## config.mk

```make
export PLATFORM = ihp-sg13g2
export DESIGN_NAME = tile_board_ctrl
export DESIGN_NICKNAME = d
export VERILOG_FILES = /design/src/rtl/tile_board_ctrl.sv
export SDC_FILE = /design/constraint.sdc
export NUM_CORES = 1
export LEC_CHECK = 0
export ABC_CLOCK_PERIOD_IN_PS = 4300
export BUFFER_PORTS_ARGS = -buffer_cell sg13g2_buf_2
export CELL_PAD_IN_SITES_DETAIL_PLACEMENT = 1
export CELL_PAD_IN_SITES_GLOBAL_PLACEMENT = 1
export CORE_UTILIZATION = 45
export CTS_CLUSTER_DIAMETER = 100
export CTS_CLUSTER_SIZE = 4
export DETAILED_ROUTE_END_ITERATION = 7
export PLACE_DENSITY_LB_ADDON = 0.1
export SETUP_SLACK_MARGIN = 0.4
export SLEW_MARGIN = 20
export SYNTH_ARGS = -nofsm -noshare
export SYNTH_HDL_FRONTEND = slang
export SYNTH_SLANG_ARGS = --single-unit
```

## constraint.sdc

```tcl
create_clock -name clk100_in -period 4.3 [get_ports clk100_in]
set_input_delay 0 -clock clk100_in [delete_from_list [all_inputs] [get_ports clk100_in]]
set_output_delay 0 -clock clk100_in [all_outputs]
set_load 0.01 [all_outputs]
```

## src/rtl/tile_board_ctrl.sv

```systemverilog
// tile_board_ctrl
// Board state machine for the 6x6 tile-matching game. Button presses move a
// wrapping cursor, pick tiles, remove matching pairs and start a timed blink
// on a mismatching pair. Tile index k = x*6 + y (x = column, y = row).
//
// Ports
//   clk100_in   in   1   system clock
//   rst_n_in    in   1   asynchronous active-low reset
//   btn_in      in   5   debounced button levels {select, right, left, down, up}
//   hidden_bus  out  36  bit k set: tile k removed
//   blink_bus   out  36  bit k set: tile k in mismatch blink
//   sel_bus     out  36  bit k set: selection border on tile k
//   pairs_left  out  5   unmatched pairs remaining
//   cleared     out  1   board empty
module tile_board_ctrl #(
  parameter int             BLINK_CYCLES = 100_000_000,
  parameter logic [179:0]   LAYOUT = {2{5'd17, 5'd16, 5'd15, 5'd14, 5'd13, 5'd12,
                                         5'd11, 5'd10, 5'd9,  5'd8,  5'd7,  5'd6,
                                         5'd5,  5'd4,  5'd3,  5'd2,  5'd1,  5'd0}}
) (
  input  logic        clk100_in,
  input  logic        rst_n_in,
  input  logic [4:0]  btn_in,
  output logic [35:0] hidden_bus,
  output logic [35:0] blink_bus,
  output logic [35:0] sel_bus,
  output logic [4:0]  pairs_left,
  output logic        cleared
);

  localparam int TW = (BLINK_CYCLES > 1) ? $clog2(BLINK_CYCLES) : 1;

  localparam logic [1:0] S_IDLE  = 2'd0;
  localparam logic [1:0] S_ONE   = 2'd1;
  localparam logic [1:0] S_BLINK = 2'd2;
  localparam logic [1:0] S_DONE  = 2'd3;

  logic [4:0]    r_btn_q;
  logic [1:0]    r_state;
  logic [2:0]    r_cx;
  logic [2:0]    r_cy;
  logic [5:0]    r_pick;
  logic [35:0]   r_hidden;
  logic [35:0]   r_blink;
  logic [35:0]   r_sel;
  logic [4:0]    r_pairs;
  logic          r_cleared;
  logic [TW-1:0] r_timer;

  logic [1:0]    w_state_next;
  logic [2:0]    w_cx_next;
  logic [2:0]    w_cy_next;
  logic [5:0]    w_pick_next;
  logic [35:0]   w_hidden_next;
  logic [35:0]   w_blink_next;
  logic [35:0]   w_sel_next;
  logic [4:0]    w_pairs_next;
  logic [TW-1:0] w_timer_next;

  logic [4:0]    w_press;
  logic          w_up;
  logic          w_down;
  logic          w_left;
  logic          w_right;
  logic          w_select;
  logic [5:0]    w_cur;
  logic [5:0]    w_cur_next;
  logic [35:0]   w_cur_oh;
  logic [35:0]   w_pick_oh;

  function automatic logic [4:0] tile_type(input logic [5:0] k);
    return LAYOUT[int'(k)*5 +: 5];
  endfunction

  // Rising edges only; a held button acts once.
  assign w_press = btn_in & ~r_btn_q;

  // Fixed priority: up > down > left > right > select; lower presses are dropped.
  assign w_up     = w_press[0];
  assign w_down   = w_press[1] & ~w_press[0];
  assign w_left   = w_press[2] & ~|w_press[1:0];
  assign w_right  = w_press[3] & ~|w_press[2:0];
  assign w_select = w_press[4] & ~|w_press[3:0];

  assign w_cur     = {3'b000, r_cx} * 6'd6 + {3'b000, r_cy};
  assign w_cur_oh  = 36'd1 << w_cur;
  assign w_pick_oh = 36'd1 << r_pick;

  always_comb begin
    w_state_next  = r_state;
    w_cx_next     = r_cx;
    w_cy_next     = r_cy;
    w_pick_next   = r_pick;
    w_hidden_next = r_hidden;
    w_blink_next  = r_blink;
    w_pairs_next  = r_pairs;
    w_timer_next  = r_timer;

    case (r_state)
      S_IDLE, S_ONE: begin
        if (w_up) begin
          w_cy_next = (r_cy == 3'd0) ? 3'd5 : r_cy - 3'd1;
        end else if (w_down) begin
          w_cy_next = (r_cy == 3'd5) ? 3'd0 : r_cy + 3'd1;
        end else if (w_left) begin
          w_cx_next = (r_cx == 3'd0) ? 3'd5 : r_cx - 3'd1;
        end else if (w_right) begin
          w_cx_next = (r_cx == 3'd5) ? 3'd0 : r_cx + 3'd1;
        end else if (w_select) begin
          if (r_state == S_IDLE) begin
            if (!r_hidden[w_cur]) begin
              w_pick_next  = w_cur;
              w_state_next = S_ONE;
            end
          end else if (w_cur == r_pick) begin
            w_state_next = S_IDLE;
          end else if (!r_hidden[w_cur]) begin
            if (tile_type(w_cur) == tile_type(r_pick)) begin
              w_hidden_next = r_hidden | w_cur_oh | w_pick_oh;
              w_pairs_next  = r_pairs - 5'd1;
              w_state_next  = (r_pairs == 5'd1) ? S_DONE : S_IDLE;
            end else begin
              w_blink_next = r_blink | w_cur_oh | w_pick_oh;
              w_timer_next = TW'(BLINK_CYCLES - 1);
              w_state_next = S_BLINK;
            end
          end
        end
      end
      S_BLINK: begin
        // Timer is loaded with N-1 so the blink lasts exactly N edges.
        if (r_timer == '0) begin
          w_blink_next = '0;
          w_state_next = S_IDLE;
        end else begin
          w_timer_next = r_timer - TW'(1);
        end
      end
      S_DONE: begin
        if (w_select) begin
          w_hidden_next = '0;
          w_pairs_next  = 5'd18;
          w_state_next  = S_IDLE;
        end
      end
      default: w_state_next = S_IDLE;
    endcase
  end

  // Selection border is computed from next-state values so it lands on the
  // same edge as the action that changes it.
  assign w_cur_next = {3'b000, w_cx_next} * 6'd6 + {3'b000, w_cy_next};

  always_comb begin
    w_sel_next = '0;
    if (w_state_next != S_DONE) begin
      w_sel_next = 36'd1 << w_cur_next;
      if (w_state_next == S_ONE) begin
        w_sel_next = w_sel_next | (36'd1 << w_pick_next);
      end
    end
  end

  always_ff @(posedge clk100_in or negedge rst_n_in) begin
    if (!rst_n_in) begin
      r_btn_q   <= '0;
      r_state   <= S_IDLE;
      r_cx      <= '0;
      r_cy      <= '0;
      r_pick    <= '0;
      r_hidden  <= '0;
      r_blink   <= '0;
      r_sel     <= 36'h1;
      r_pairs   <= 5'd18;
      r_cleared <= 1'b0;
      r_timer   <= '0;
    end else begin
      r_btn_q   <= btn_in;
      r_state   <= w_state_next;
      r_cx      <= w_cx_next;
      r_cy      <= w_cy_next;
      r_pick    <= w_pick_next;
      r_hidden  <= w_hidden_next;
      r_blink   <= w_blink_next;
      r_sel     <= w_sel_next;
      r_pairs   <= w_pairs_next;
      r_cleared <= (w_state_next == S_DONE);
      r_timer   <= w_timer_next;
    end
  end

  assign hidden_bus = r_hidden;
  assign blink_bus  = r_blink;
  assign sel_bus    = r_sel;
  assign pairs_left = r_pairs;
  assign cleared    = r_cleared;

endmodule
```

Word level (Yosys, flattened, before mapping)
Cells that the tools add are included.
W data, S select, Z words.
{"block": "classes", "n_mul": 4, "n_reduce_logical": 16, "magnitude_cmp": 1, "shifts": 6, "n_mux": 82, "bitwise_logic": 12, "n_eq_ne": 24, "addsub": 8}
{"op": "$mux W36", "n": 22}
{"op": "$shiftx A180 B10 Y5 const A", "n": 2}
{"op": "$mux W27", "n": 10}
{"op": "$or A36 B36 Y36", "n": 5}
{"op": "$pmux W36 S2", "n": 2}
{"op": "$shl A1 B6 Y36 const A", "n": 4}
{"op": "$pmux W27 S2", "n": 1}
{"op": "$mux W5", "n": 10}
{"op": "$mux W6", "n": 8}
{"op": "$mux W3", "n": 12}
{"op": "$reduce_and A11 Y1", "n": 3}
{"op": "$ne A2 B2 Y1 const B", "n": 14}
{"op": "$logic_not A27 Y1", "n": 1}
{"op": "$sub A27 B1 Y27 const B", "n": 1}
{"op": "$mux W2", "n": 13}
{"op": "$mul A6 B3 Y9 const B", "n": 2}
{"op": "$add A6 B3 Y6", "n": 2}
{"op": "$mul A3 B2 Y5 const B", "n": 2}
{"op": "$pmux W5 S2", "n": 1}
{"op": "$lt A6 B7 Y1 const B", "n": 1}
{"op": "$add A3 B1 Y3 const B", "n": 2}
{"op": "$bmux W1 S6", "n": 1}
{"op": "$eq A2 B2 Y1 const B", "n": 3}
{"op": "$eq A3 B3 Y1 const B", "n": 2}
{"op": "19 further kinds", "n": 29}
{"block": "totals", "word_cells": 164, "in_bits": 7, "regBits": 160}

Depth between registers and ports, before layout
Gate-level depths: netlist (run 1).
{"block": "logic_depth", "depth_word": 18, "ltp_mapped": 15}

Worst setup path before layout (run 1)
OpenSTA, ideal clock, no wires.
{"block": "synth_timing", "path_type": "flip-flop to flip-flop", "from": "register r_cy[2]", "to": "register r_sel[1], in the netlist sel_bus[1]", "period_less_slack_ns": 2.090, "path_buffers": 2, "slack_ns": 2.210, "required_ns": 4.172, "t_arrival_ns": 1.962, "setup_ns": 0.128, "stages_incl_launch_ff": 14, "cell_sequence": "dfrbpq_1 buf_16 xor2_1 xnor2_1 xnor2_1 nand4_1 nor4_2 nor3_1 a221oi_1 nand3b_1 buf_8 inv_8 or4_1 o21ai_1"}
{"block": "synth_via", "elab_chain_cells": 17, "word_cells_on_any_way": 43, "cone_classes": "add/sub: 4; mul: 1; eq/ne: 5; shift: 3; mux: 28; bitwise: 1; reduce/logical: 1"}
{"item": "start, declared", "line_no": "41", "text": "logic [2:0] r_cy;"}
{"item": "start signal, assigned", "line_no": "181", "text": "r_cy <= w_cy_next;"}
{"item": "$add A6 B3 Y6", "line_no": "85", "text": "assign w_cur = {3'b000, r_cx} * 6'd6 + {3'b000, r_cy};"}
{"item": "$mul A6 B3 Y9", "line_no": "72", "text": "return LAYOUT[int'(k)*5 +: 5];"}
{"item": "$shiftx A180 B10 Y5", "line_no": "72"}
{"item": "$eq A5 B5 Y1", "line_no": "118", "text": "if (tile_type(w_cur) == tile_type(r_pick)) begin"}
{"item": "$mux W2", "line_no": "118"}
{"item": "$mux W2", "line_no": "117", "text": "end else if (!r_hidden[w_cur]) begin"}
{"item": "$mux W2", "line_no": "115", "text": "end else if (w_cur == r_pick) begin"}
{"item": "$mux W2", "line_no": "110", "text": "if (r_state == S_IDLE) begin"}
{"item": "[... 2 more ...]"}
{"item": "$mux W2", "line_no": "105", "text": "end else if (w_left) begin"}
{"item": "$mux W2", "line_no": "103", "text": "end else if (w_down) begin"}
{"item": "$mux W2", "line_no": "101", "text": "if (w_up) begin"}
{"item": "$pmux W2 S3", "line_no": "99", "text": "case (r_state)"}
{"item": "$eq A2 B1 Y1", "line_no": "158", "text": "if (w_state_next == S_ONE) begin"}
{"item": "$mux W36", "line_no": "158"}
{"item": "$mux W36 *", "line_no": "156", "text": "if (w_state_next != S_DONE) begin"}
{"item": "via w_sel_next[1]", "line_no": "56", "text": "logic [35:0] w_sel_next;"}
{"item": "end signal, assigned", "line_no": "185", "text": "r_sel <= w_sel_next;"}
{"item": "end, declared", "line_no": "45", "text": "logic [35:0] r_sel;"}
The timed path passes the listed nets; every way through them passes the cells marked *. The select of a mux whose other input is x is not followed.
A chain may end at the register's enable or synchronous reset.

Worst setup path after layout (run 1)
{"block": "layout_timing", "from": "register r_cx[0]", "to": "register r_sel[14], in the netlist sel_bus[14]"}
{"block": "layout_via", "elab_chain_cells": 18, "word_cells_on_any_way": 47, "cone_classes": "add/sub: 4; mul: 3; eq/ne: 5; shift: 3; mux: 30; bitwise: 1; reduce/logical: 1"}
{"item": "start, declared", "line_no": "40", "text": "logic [2:0] r_cx;"}
{"item": "start signal, assigned", "line_no": "180", "text": "r_cx <= w_cx_next;"}
{"item": "$mul A3 B2 Y5", "line_no": "85"}
{"item": "$add A6 B3 Y6", "line_no": "85"}
{"item": "$mul A6 B3 Y9", "line_no": "72"}
{"item": "$shiftx A180 B10 Y5", "line_no": "72"}
{"item": "$eq A5 B5 Y1", "line_no": "118"}
{"item": "$mux W2", "line_no": "118"}
{"item": "$mux W2", "line_no": "117"}
{"item": "$mux W2", "line_no": "115"}
{"item": "[... 3 more ...]"}
{"item": "$mux W2", "line_no": "105"}
{"item": "$mux W2", "line_no": "103"}
{"item": "$mux W2", "line_no": "101"}
{"item": "$pmux W2 S3", "line_no": "99"}
{"item": "$eq A2 B1 Y1", "line_no": "158"}
{"item": "$mux W36", "line_no": "158"}
{"item": "$mux W36 *", "line_no": "156"}
{"item": "via w_sel_next[14]", "line_no": "56"}
Marked as above.

==> results.md, run 1 <==
* Outcome: finished with violations
* Failing checks: fanout limit
* Routed vias at 8933
* # IOs at 121
* Final WL at 43300 um
* Post-synthesis mux area share at 0.0392
* Final instance area at 19700 um^2
* Max VDD drop at 9.60 mV
* Clock Path Buffers at 3
* Metal2 WL at 22400 um
* Most common cell after layout, fill and taps aside: dfrbpq_1
* CTS tree: built
* CP Launch Point: r_cx[0]
* Synth Instances at 1140
* Critical-path top delay cell: xnor2_1
* Final period utilization at 0.730
* Pwr/cell area at 341 nW/um^2
* Setup violators final at 0
* Crit path max fanout at 8
* I/O Buffers at 120
* # DRC at 0
* Finished Layout Cells at 1335
* WL per Instance at 32.4 um
* Xor/xnor cell area share of the yosys netlist at 0.0128
* Yosys top cell by area: dfrbpq_1
* Main synth FF type: dfrbpq_1
* Critical Path RT at 4.53 ns
* Min cycle time layout at 3.14 ns
* WHS at 0.0968 ns
* Final nets at 1344
* Core ar. at 37400 um^2
* Final Hold Vio Count at 0
* Worst r2r src: r_cx[0]
* Area Growth Syn to Fin at 15.7%
* Worst Hold Class: in2reg
* RR Endpoint: sel_bus[14]
* First-pass DRT Iterations at 4
* Clk Latency, worst-skew pair at 0.38 ns
* Clock-pin slew on the worst setup and hold paths at 0.03 ns
* Well tap count at 0
* Antenna Violating Nets Remaining at 0
* Compound-Gate Fraction of Synth Area at 0.179
* Largest family of logic cells by synthesized area: simple AND/OR/NAND/NOR gates
* Setup tns final at 0 ns
* Syn_nets at 1147
* First-pass GRT wire length at 66100 um
* Mapped Avg Cell Area at 14.9 um^2
* Crit. End Element: flop
* Seq/Total Area, Yosys at 0.461
* Width of the die at 229 um
* Pin count of the biggest net entering global routing at 17
* Ratio of cells with drive above 1 in the final layout at 0.131
* GP Congestion at 0.527
* Root Buffer: buf_8
* Die height at 229 um
* Ant diodes at 0
* Vias in the first global route at 9312
* Top cells by area, synth: dfrbpq_1 (46%), o21ai_1 (7.2%), a21oi_1 (6.7%)
* Worst-Margin Slew at 0.645 ns
* Reg2reg path depth at 13
* Relative slew margins at 0.743
* Synth cell types at 36
* Most frequent cells in the layout: dfrbpq_1 (160), nor2_1 (152), o21ai_1 (134)
* First-iteration detailed-routing DRC count at 488
* Max Slew Vio Count at 0
* Die Area at 52600 um^2
* Vias per cell at 6.69
* Wire length on Metal4 at 1460 um
* GRT Overall Usage at 0.108
* Post-layout util at 0.526
* # H-tree levels at 5
* Internal reg-to-reg setup slack at 1.16 ns
* Synth Register Bits at 160
* Cell area after synthesis at 17000 um^2
* Worst path max stage delay at 0.51 ns
* GRT overflow at 0
* CP cell instances: buf_1 > nor2b_1 > xnor2_1 > mux4_1 > a22oi_1 > and3_1 > o21ai_1 > buf_1 > buf_1 > inv_2 > o21ai_1 > nand3_1 > o21ai_1
* Starting Density at 0.455
* Critical path class: reg2reg
* CTS Buf Count at 49
* Area after DPL at 18100 um^2
* Unrepaired setup endpoints after global routing: false
* Initial antenna violation count at 0
* Metal3 WL post-DR at 19400 um
* Setup crit end: sel_bus[14]
* Simple logic cell fraction of the synthesized area at 0.244
* Post-DP HPWL at 33900 um
* Synthesis Warnings at 1
* Clk_skew at 0.0203 ns
* Max-fanout violation count at 1
* Leakage at 1100 nW
* FP Rows at 51
* Arrival time worst endpoint at 3.37 ns
* Peak Freq at 318 MHz
* CP startpoint kind: flop
* Post-Place Cells at 1280
* Top-area cell type share of the netlist area at 0.461
* CTS sink count at 160
* Maxcap violations at 0
==> per-layer routing <==
| layer | vias to the layer above | GRT usage | share of wire |
|---|---|---|---|
| Metal1 | 4436 | - | - |
| Metal2 | 4297 | 0.268 | 0.52 |
| Metal3 | 196 | 0.173 | 0.45 |
| Metal4 | 4 | 0.00149 | 0.034 |
| Metal5 | - | 0 | 0.00085 |
==> synthesized netlist by cell type, drive strengths merged (21+ instances only) <==
library cell and count:
dfrbpq 160, nor2 152, o21ai 134, a21oi 127, nand2 94, buf 91, inv 49, nand2b 42
nand3 39, nor2b 32, a22oi 23, nor3 23, mux2 22, a21o 21, and2 21
==> how the worst min path moves through the flow <==
stage	start	end	slack, ns	cells past startpoint
2_1_floorplan	btn_in[0]	r_btn_q[0]	0.03	0
3_3_place_gp	btn_in[1]	r_btn_q[1]	0.1	1
3_5_place_dp	btn_in[4]	r_btn_q[4]	0.1	1
4_1_cts	btn_in[1]	r_btn_q[1]	0.07	2
5_1_grt	btn_in[1]	r_btn_q[1]	0.08	2
6_report	btn_in[1]	r_btn_q[1]	0.1	2
==> state kept, by name, indices dropped and copies added (netlist names) <==
| name | flops |
|---|---|
| r_timer | 27 |
| cleared | 1 |
| r_state | 2 |
| pairs_left | 5 |
| r_pick | 6 |
| blink_bus | 36 |
| r_cx | 3 |
| r_cy | 3 |
| sel_bus | 36 |
| hidden_bus | 36 |
| r_btn_q | 5 |
==> through the flow <==
step	setup slack [ns]	total power, mW
4_1_cts	1.20	6.71
3_3_place_gp	1.34	5.04
6_report	1.16	6.71
3_5_place_dp	1.21	5.08
2_1_floorplan	2.21	4.32
5_1_grt	0.873	7.06
==> critical path: cells and delay by family (launching register included) <==
kind | cells | cell delay [ns]
buf+inv | 4 | 0.72
simple gates | 3 | 0.48
xor+xnor | 1 | 0.51
mux | 1 | 0.31
flops | 1 | 0.24
compound gates | 4 | 0.75
==> cell families after synthesis <==
| group | Yosys count |
|---|---|
| buf+inv | 140 |
| mux | 29 |
| flops | 160 |
| xor+xnor | 15 |
| compound gates | 315 |
| simple gates | 481 |
==> final cells by class <==
class / instances / area (um^2)
repair buffers: 237 / 1990
multi-input cells: 840 / 8060
fillers: 2524 / 17700
inverters: 49 / 281
flip-flops and latches: 160 / 7840
clock buffers: 49 / 1500
==> what timing repair did <==
action / CTS / global route
hold buffers: 6 / 0
setup buffers: 0 / 0
hold endpoints to repair: 9 / 0
gates resized for setup: 0 / 0
==> power by group <==
group / total, mW / internal, mW / switching (mW)
combinational: 2.51 / 0.932 / 1.57
sequential: 2.59 / 2.43 / 0.155
clock: 1.61 / 1.10 / 0.508
No activity file was read; power rests on OpenSTA's default activity.
==> run 2: changes to the inputs <==
--- a/config.mk
+++ b/config.mk
@@ -5,11 +5,12 @@
 export SDC_FILE = /design/constraint.sdc
 export NUM_CORES = 1
 export LEC_CHECK = 0
-export ABC_CLOCK_PERIOD_IN_PS = 4300
+export ABC_AREA = 1
+export ABC_CLOCK_PERIOD_IN_PS = 2700
 export BUFFER_PORTS_ARGS = -buffer_cell sg13g2_buf_2
 export CELL_PAD_IN_SITES_DETAIL_PLACEMENT = 1
 export CELL_PAD_IN_SITES_GLOBAL_PLACEMENT = 1
-export CORE_UTILIZATION = 45
+export CORE_UTILIZATION = 41
 export CTS_CLUSTER_DIAMETER = 100
 export CTS_CLUSTER_SIZE = 4
 export DETAILED_ROUTE_END_ITERATION = 7
==> constraint.sdc (replaced) <==
create_clock -name clk100_in -period 2.7 [get_ports clk100_in]
set_input_delay 0 -clock clk100_in [delete_from_list [all_inputs] [get_ports clk100_in]]
set_output_delay 0 -clock clk100_in [all_outputs]
set_load 0.01 [all_outputs]
==> run 2 against run 1 <==
The run ends with fanout limit, setup timing unresolved. Hold slack worse by 0.037 ns. Sequential power is 22% higher. Clock power is 61% higher. Global-route usage is 0.40 points higher. Sequential cell count stayed put. Sequential share of layout area is 5.9 points lower. Core utilization is 6.5 points higher. First-iteration DRC count is 36% higher. Register-to-register slack worse by 1.2 ns. Non-clock buffer count is 178 higher. Critical endpoint is now r_timer[9]. Highest routed layer is now Metal4.
==> results.md, run 2 <==
* Outcome: finished with violations
* Failing checks: fanout limit, setup timing
* Synth Register Bits at 160 (unchanged)
* Well tap count at 0 (unchanged)
* Setup tns final at -0.00354 ns (-0.00354 ns)
* Layout fillers at 2620 (+3.8%)
* Metal2 WL at 27800 um (+24%)
* Width of the die at 235 um (+2.4%)
* Mapped Avg Cell Area at 13.9 um^2 (-6.7%)
* Reg2reg path depth at 33 (+20)
* Initial antenna violation count at 0 (unchanged)
* Clock-pin slew on the worst setup and hold paths at 0.03 ns (about the same)
* Unrepaired setup endpoints after global routing: true
* Arrival time worst endpoint at 2.95 ns (-0.42 ns)
* Starting Density at 0.418 (-0.0369)
* Core ar. at 39200 um^2 (+4.7%)
* # IOs at 121 (unchanged)
* Internal reg-to-reg setup slack at -0.004 ns (-1.16 ns)
* Routed vias at 9968 (+12%)
* Cell area after synthesis at 16400 um^2 (-3.8%)
* Max-fanout violation count at 1 (unchanged)
* GRT Overall Usage at 0.112 (+0.00402)
* Relative slew margins at 0.839 (+0.0956)
* Final period utilization at 1.00 (+0.271)
* Critical-path top delay cell: dfrbpq_1
* Final WL at 50900 um (+18%)
* Synthesis Warnings at 1 (unchanged)
* Synth cell types at 30 (-17%)
* Pwr/cell area at 262 nW/um^2 (-23%)
* Min cycle time layout at 2.70 ns (-0.436 ns)
* Leakage at 1020 nW (-7.2%)
* Max VDD drop at 10.2 mV (+6.3%)
* Worst Hold Class: in2async
* Vias in the first global route at 10.1k (+8.2%)
* # DRC at 0 (unchanged)
* CTS sink count at 160 (unchanged)
* Vias per cell at 6.30 (-5.8%)
* CTS tree: built
* CP startpoint kind: flop
* I/O Buffers at 120 (unchanged)
* Peak Freq at 370 MHz (+16%)
* First-pass DRT Iterations at 5 (+1)
* Worst-Margin Slew at 0.405 ns (-0.240 ns)
* Metal3 WL post-DR at 21000 um (+8.4%)
* Antenna Violating Nets Remaining at 0 (unchanged)
* Most frequent cells after synthesis: nand2_1 (211), dfrbpq_1 (160), nor2_1 (142)
* Root Buffer: buf_8
* Final nets at 1591 (+18%)
* Max Slew Vio Count at 0 (unchanged)
* RR Endpoint: r_timer[9]
* Most common cell after layout, fill and taps aside: nand2_1
* GP Congestion at 0.518 (-1.7%)
* Crit. End Element: flop
* Top-count cell post-synth: nand2_1
* Multi-input combinational cell area at 8040 um^2 (-0.29%)
* Clk_skew at 0.0169 ns (-0.00348 ns)
* FF+latch area at 7850 um^2 (about the same)
* Finished Layout Cells at 1582 (+19%)
* First-iteration detailed-routing DRC count at 666 (+36%)
* Syn_nets at 1183 (+3.1%)
* CP Launch Point: r_timer[1]
* Critical path class: reg2reg
* Seq/Total Area, Yosys at 0.479 (+0.0180)
* Top-area cell type share of the netlist area at 0.479 (+0.0180)
* Die Area at 55100 um^2 (+4.8%)
* Ant diodes at 0 (unchanged)
* # H-tree levels at 5 (unchanged)
* Clock Path Buffers at 3 (unchanged)
* Worst r2r src: r_timer[1]
* Maxcap violations at 0 (unchanged)
* Synth Instances at 1176 (+3.2%)
* Final Hold Vio Count at 0 (unchanged)
* Post-Place Cells at 1389 (+8.5%)
* GRT overflow at 0 (unchanged)
* Critical Path RT at 2.94 ns (-1.59 ns)
* Wire length on Metal4 at 2100 um (+44%)
* Die height at 235 um (+2.4%)
* Area Growth Syn to Fin at 41.5%
* Pin count of the biggest net entering global routing at 17 (unchanged)
* Ratio of cells with drive above 1 in the final layout at 0.300 (+0.169)
* CTS Buf Count at 49 (unchanged)
* FP Rows at 52 (+2.0%)
* Worst path max stage delay at 0.19 ns (-0.32 ns)
* Setup violators final at 1 (+1)
* Post-DP HPWL at 35000 um (+3.1%)
* Most frequent cells in the layout: nand2_1 (176), buf_2 (171), buf_1 (171)
* Clk Latency, worst-skew pair at 0.38 ns (about the same)
* Top cells by area, synth: dfrbpq_1 (48%), nand2_1 (9.4%), nor2_1 (6.3%)
* First-pass GRT wire length at 71700 um (+8.5%)
* WL per Instance at 32.2 um (-0.78%)
* Crit path max fanout at 3 (-5)
* Most frequent cell on the critical path: buf_2
* Post-layout worst setup margin at -0.00354 ns (-1.16 ns)
* Yosys top cell by area: dfrbpq_1
* Main synth FF type: dfrbpq_1
## run 2: logic make-up after synthesis
logic type	synth area share
simple gates	0.287
compound gates	0.144
buf+inv	0.0731
flops	0.479
xor+xnor	0.0160
## run 2: stage by stage
step	total power, mW	setup WS, ns	cell area, um^2	util	hold slack, ns
floorplan	3.32	0.491	16400	-	0.0322
global placement	3.43	0.0320	18200	0.465	0.0971
detailed placement	3.43	-0.0426	18200	0.465	0.0999
CTS	6.02	0.267	20600	0.526	0.0586
global route	6.23	-0.193	23100	0.591	0.0818
finish	6.07	-0.00354	23100	0.591	0.0600
## run 2: worst max-delay path, delay by kind of cell, from the launching register on
family | cells | cell delay (ns)
buf+inv | 23 | 1.58
simple gates | 7 | 0.49
compound gates | 3 | 0.30
flops | 1 | 0.19
## run 2: what timing repair did
item	CTS	global route
setup buffers	81	58
endpoints found under the setup margin	142	142
cloned	0	0
hold endpoints to repair	5	0
pin swaps	24	89
hold buffers	5	0
gates resized for setup	45	303
## run 2: layer usage
| layer | track usage | vias up | part of all wire |
|---|---|---|---|
| Metal3 | 0.171 | 300 | 0.41 |
| Metal2 | 0.286 | 4844 | 0.55 |
| Metal4 | 0.00380 | 0 | 0.041 |
| Metal1 | - | 4824 | - |
| Metal5 | 0 | - | 0 |
## run 2: layout make-up
| type | count | share of cell area |
|---|---|---|
| multi-input cells | 838 | 0.347 |
| flip-flops and latches | 160 | 0.339 |
| repair buffers | 415 | 0.217 |
| clock buffers | 49 | 0.0650 |
| inverters | 120 | 0.0317 |
## run 2: worst max-delay path by stage
stage                               end  slack (ns)  depth (start not counted)
after detailed placement    sel_bus[23]       -0.04                         22
after floorplan           blink_bus[16]        0.49                         21
after global routing         r_timer[9]       -0.19                         33
after CTS                 blink_bus[19]        0.27                         21
after global placement      sel_bus[23]        0.03                         22
final                        r_timer[9]      -0.004                         33
## run 2: power breakdown
part           internal, mW  total [mW]  switching (mW)
registers              3.16        3.16         0.00577
logic                 0.110       0.308           0.198
clock network          1.76        2.60           0.843
total                  5.02        6.07            1.05
==> run 3: changes to the inputs <==
--- a/config.mk
+++ b/config.mk
@@ -5,13 +5,11 @@
 export SDC_FILE = /design/constraint.sdc
 export NUM_CORES = 1
 export LEC_CHECK = 0
-export ABC_AREA = 1
 export ABC_CLOCK_PERIOD_IN_PS = 2700
 export BUFFER_PORTS_ARGS = -buffer_cell sg13g2_buf_2
 export CELL_PAD_IN_SITES_DETAIL_PLACEMENT = 1
 export CELL_PAD_IN_SITES_GLOBAL_PLACEMENT = 1
-export CORE_UTILIZATION = 41
-export CTS_CLUSTER_DIAMETER = 100
+export CORE_UTILIZATION = 42
 export CTS_CLUSTER_SIZE = 4
 export DETAILED_ROUTE_END_ITERATION = 7
 export PLACE_DENSITY_LB_ADDON = 0.1
==> run 3 against run 2 <==
The flow finishes with violations (fanout limit). Via count fell by 6.7%. Non-clock buffer count fell by 93. Final cell count shrank 10%. Sequential power is 30% higher. Clock skew decreased by 0.0085 ns. Combinational power grew to 15 times the previous value. Clock power about the same. Clock-buffer cell count stayed put. Highest routed layer is now Metal5.
==> results.md, run 3 (synthesis gave the netlist of run 1 again) <==
* Setup violators final at 0 (-1)
* CTS Buf Count at 49 (unchanged)
* Clk pwr share at 0.227 (-0.201)
* Well tap count at 0 (unchanged)
* First-pass GRT wire length at 68200 um (-4.8%)
* Ant diodes at 0 (unchanged)
* Net Sw Frac at 0.335 (+0.162)
* Max-fanout violation count at 1 (unchanged)
* Clk Latency, worst-skew pair at 0.37 ns (about the same)
* Metal3 WL post-DR at 20100 um (-4.0%)
* GRT Overall Usage at 0.106 (-0.00608)
* Crit path max fanout at 8 (+5)
* Failing checks: fanout limit
* Crit. End Element: flop
* Vias per cell at 6.55 (+4.0%)
* Die Area at 55800 um^2 (+1.2%)
* Unrepaired setup endpoints after global routing: true
* Clk_skew at 0.00839 ns (-0.00846 ns)
* GP Congestion at 0.534 (+3.0%)
* Worst-Margin Slew at 0.409 ns (+0.00464 ns)
* Max Slew Vio Count at 0 (unchanged)
* Root Buffer: buf_8
* Relative slew margins at 0.837 (-0.00185)
* Most frequent cells in the layout: buf_2 (163), dfrbpq_1 (154), nor2_1 (149)
* Internal reg-to-reg setup slack at 0.50 ns (+0.51 ns)
* Clock Path Buffers at 3 (unchanged)
* Multi-input combinational cell area at 8200 um^2 (+2.1%)
* # DRC at 0 (unchanged)
* # H-tree levels at 5 (unchanged)
* First-pass DRT Iterations at 4 (-1)
* Maxcap violations at 0 (unchanged)
* Post-layout util at 0.528 (-0.0630)
* Outcome: finished with violations
* Final Hold Vio Count at 0 (unchanged)
* Metal2 WL at 24000 um (-14%)
* Reg2reg path depth at 16 (-52%)
* Psw at 3.82 mW (+260%)
* Arrival time worst endpoint at 2.44 ns (-0.51 ns)
* Leakage at 1150 nW (+13%)
* # IOs at 121 (unchanged)
* Worst Hold Class: in2async
* Uppermost layer routed: Metal5
* Starting Density at 0.431 (+0.0132)
* Routed vias at 9301 (-6.7%)
* Max VDD drop at 10.3 mV (+0.54%)
* Wire length on Metal4 at 1370 um (-35%)
* First-iteration detailed-routing DRC count at 611 (-8.3%)
* Worst r2r src: r_cx[0]
* Pin count of the biggest net entering global routing at 17 (unchanged)
* Peak Freq at 455 MHz (+23%)
* Area Growth Syn to Fin at 22.5%
* Share of power burned in registers at 0.362 (-0.159)
* Layout fillers at 2717 (+3.7%)
* GRT overflow at 0 (unchanged)
* Initial antenna violation count at 0 (unchanged)
* Setup tns final at 0 ns (+0.00354 ns)
* CP startpoint kind: flop
* Final nets at 1429 (-10%)
* Most common cell after layout, fill and taps aside: buf_2
* Width of the die at 236 um (+0.60%)
* Gate power share at 0.411 (+0.360)
* Post-DP HPWL at 34800 um (-0.55%)
* CTS tree: built
* Min cycle time layout at 2.20 ns (-0.507 ns)
* WL per Instance at 32.0 um (-0.45%)
* Antenna Violating Nets Remaining at 0 (unchanged)
* FP Rows at 52 (unchanged)
* Final WL at 45500 um (-11%)
* FF+latch area at 7850 um^2 (about the same)
* Die height at 236 um (+0.60%)
* Ratio of cells with drive above 1 in the final layout at 0.199 (-0.101)
* Final period utilization at 0.814 (-0.188)
* Clock-pin slew on the worst setup and hold paths at 0.03 ns (about the same)
* Vias in the first global route at 9555 (-5.2%)
* RR Endpoint: sel_bus[32]
* Internal Dissipation at 7.58 mW (+51%)
* Critical path class: reg2reg
* Critical Path RT at 2.94 ns (about the same)
* Pwr/cell area at 547 nW/um^2 (+110%)
* CTS sink count at 160 (unchanged)
* Core ar. at 39400 um^2 (+0.72%)
* I/O Buffers at 120 (unchanged)
run 3: power groups by stage:
stage | combinational, mW | clock [mW] | sequential, mW
floorplan | 2.77 | 0 | 4.10
global placement | 4.12 | 0 | 4.14
detailed placement | 4.18 | 0 | 4.14
CTS | 4.35 | 2.61 | 4.12
global route | 5.13 | 2.72 | 4.17
finish | 4.68 | 2.59 | 4.12
run 3: worst max path at each step:
stage	start	end	cells past startpoint
global route	r_timer[1]	r_timer[21]	19
CTS	r_timer[0]	blink_bus[27]	11
detailed placement	r_cy[1]	hidden_bus[11]	15
finish	r_cx[0]	sel_bus[32]	16
global placement	r_cy[1]	hidden_bus[13]	15
floorplan	r_cy[2]	sel_bus[1]	13
run 3: per-stage QoR:
| stage | power (mW) | std cells | hold WS (ns) | cell area [um^2] | setup slack [ns] |
|---|---|---|---|---|---|
| 2_1_floorplan | 6.87 | 1140 | 0.0322 | 17000 | 0.610 |
| 3_3_place_gp | 8.26 | 1308 | 0.0964 | 18400 | 0.264 |
| 3_5_place_dp | 8.32 | 1308 | 0.0994 | 18400 | 0.234 |
| 4_1_cts | 11.1 | 1380 | 0.0566 | 20200 | 0.404 |
| 5_1_grt | 12.0 | 1420 | 0.0616 | 20800 | 0.317 |
| 6_report | 11.4 | 1420 | 0.0708 | 20800 | 0.503 |
run 3: worst max-delay path: stages (launching register included):
cell and delay, ns:
dfrbpq_2 0.20, buf_4 0.12, buf_2 0.13, nand2_2 0.09, nor2_1 0.08, a22oi_1 0.13
buf_1 0.13, and3_1 0.10, nor4_2 0.22, nor3_1 0.10, a221oi_1 0.18, nand3b_1 0.13
buf_8 0.10, buf_4 0.11, buf_1 0.09, nand2_1 0.05, o21ai_1 0.09
run 3: timing repair:
| action | CTS | global route |
|---|---|---|
| hold endpoints to repair | 5 | 0 |
| setup endpoints to repair | 122 | 124 |
| gates resized for setup | 27 | 62 |
| setup buffers | 18 | 40 |
| hold buffers | 5 | 0 |
| pin swaps | 12 | 36 |
run 3: metal layers:
metal,track usage,vias up
Metal1,-,4611
Metal5,0,-
Metal4,0.00304,2
Metal3,0.169,168
Metal2,0.263,4520
run 3: area by class of cell:
class | count | share of cell area
clock buffers | 49 | 0.0722
multi-input cells | 840 | 0.394
inverters | 49 | 0.0137
flip-flops and latches | 160 | 0.377
repair buffers | 322 | 0.144
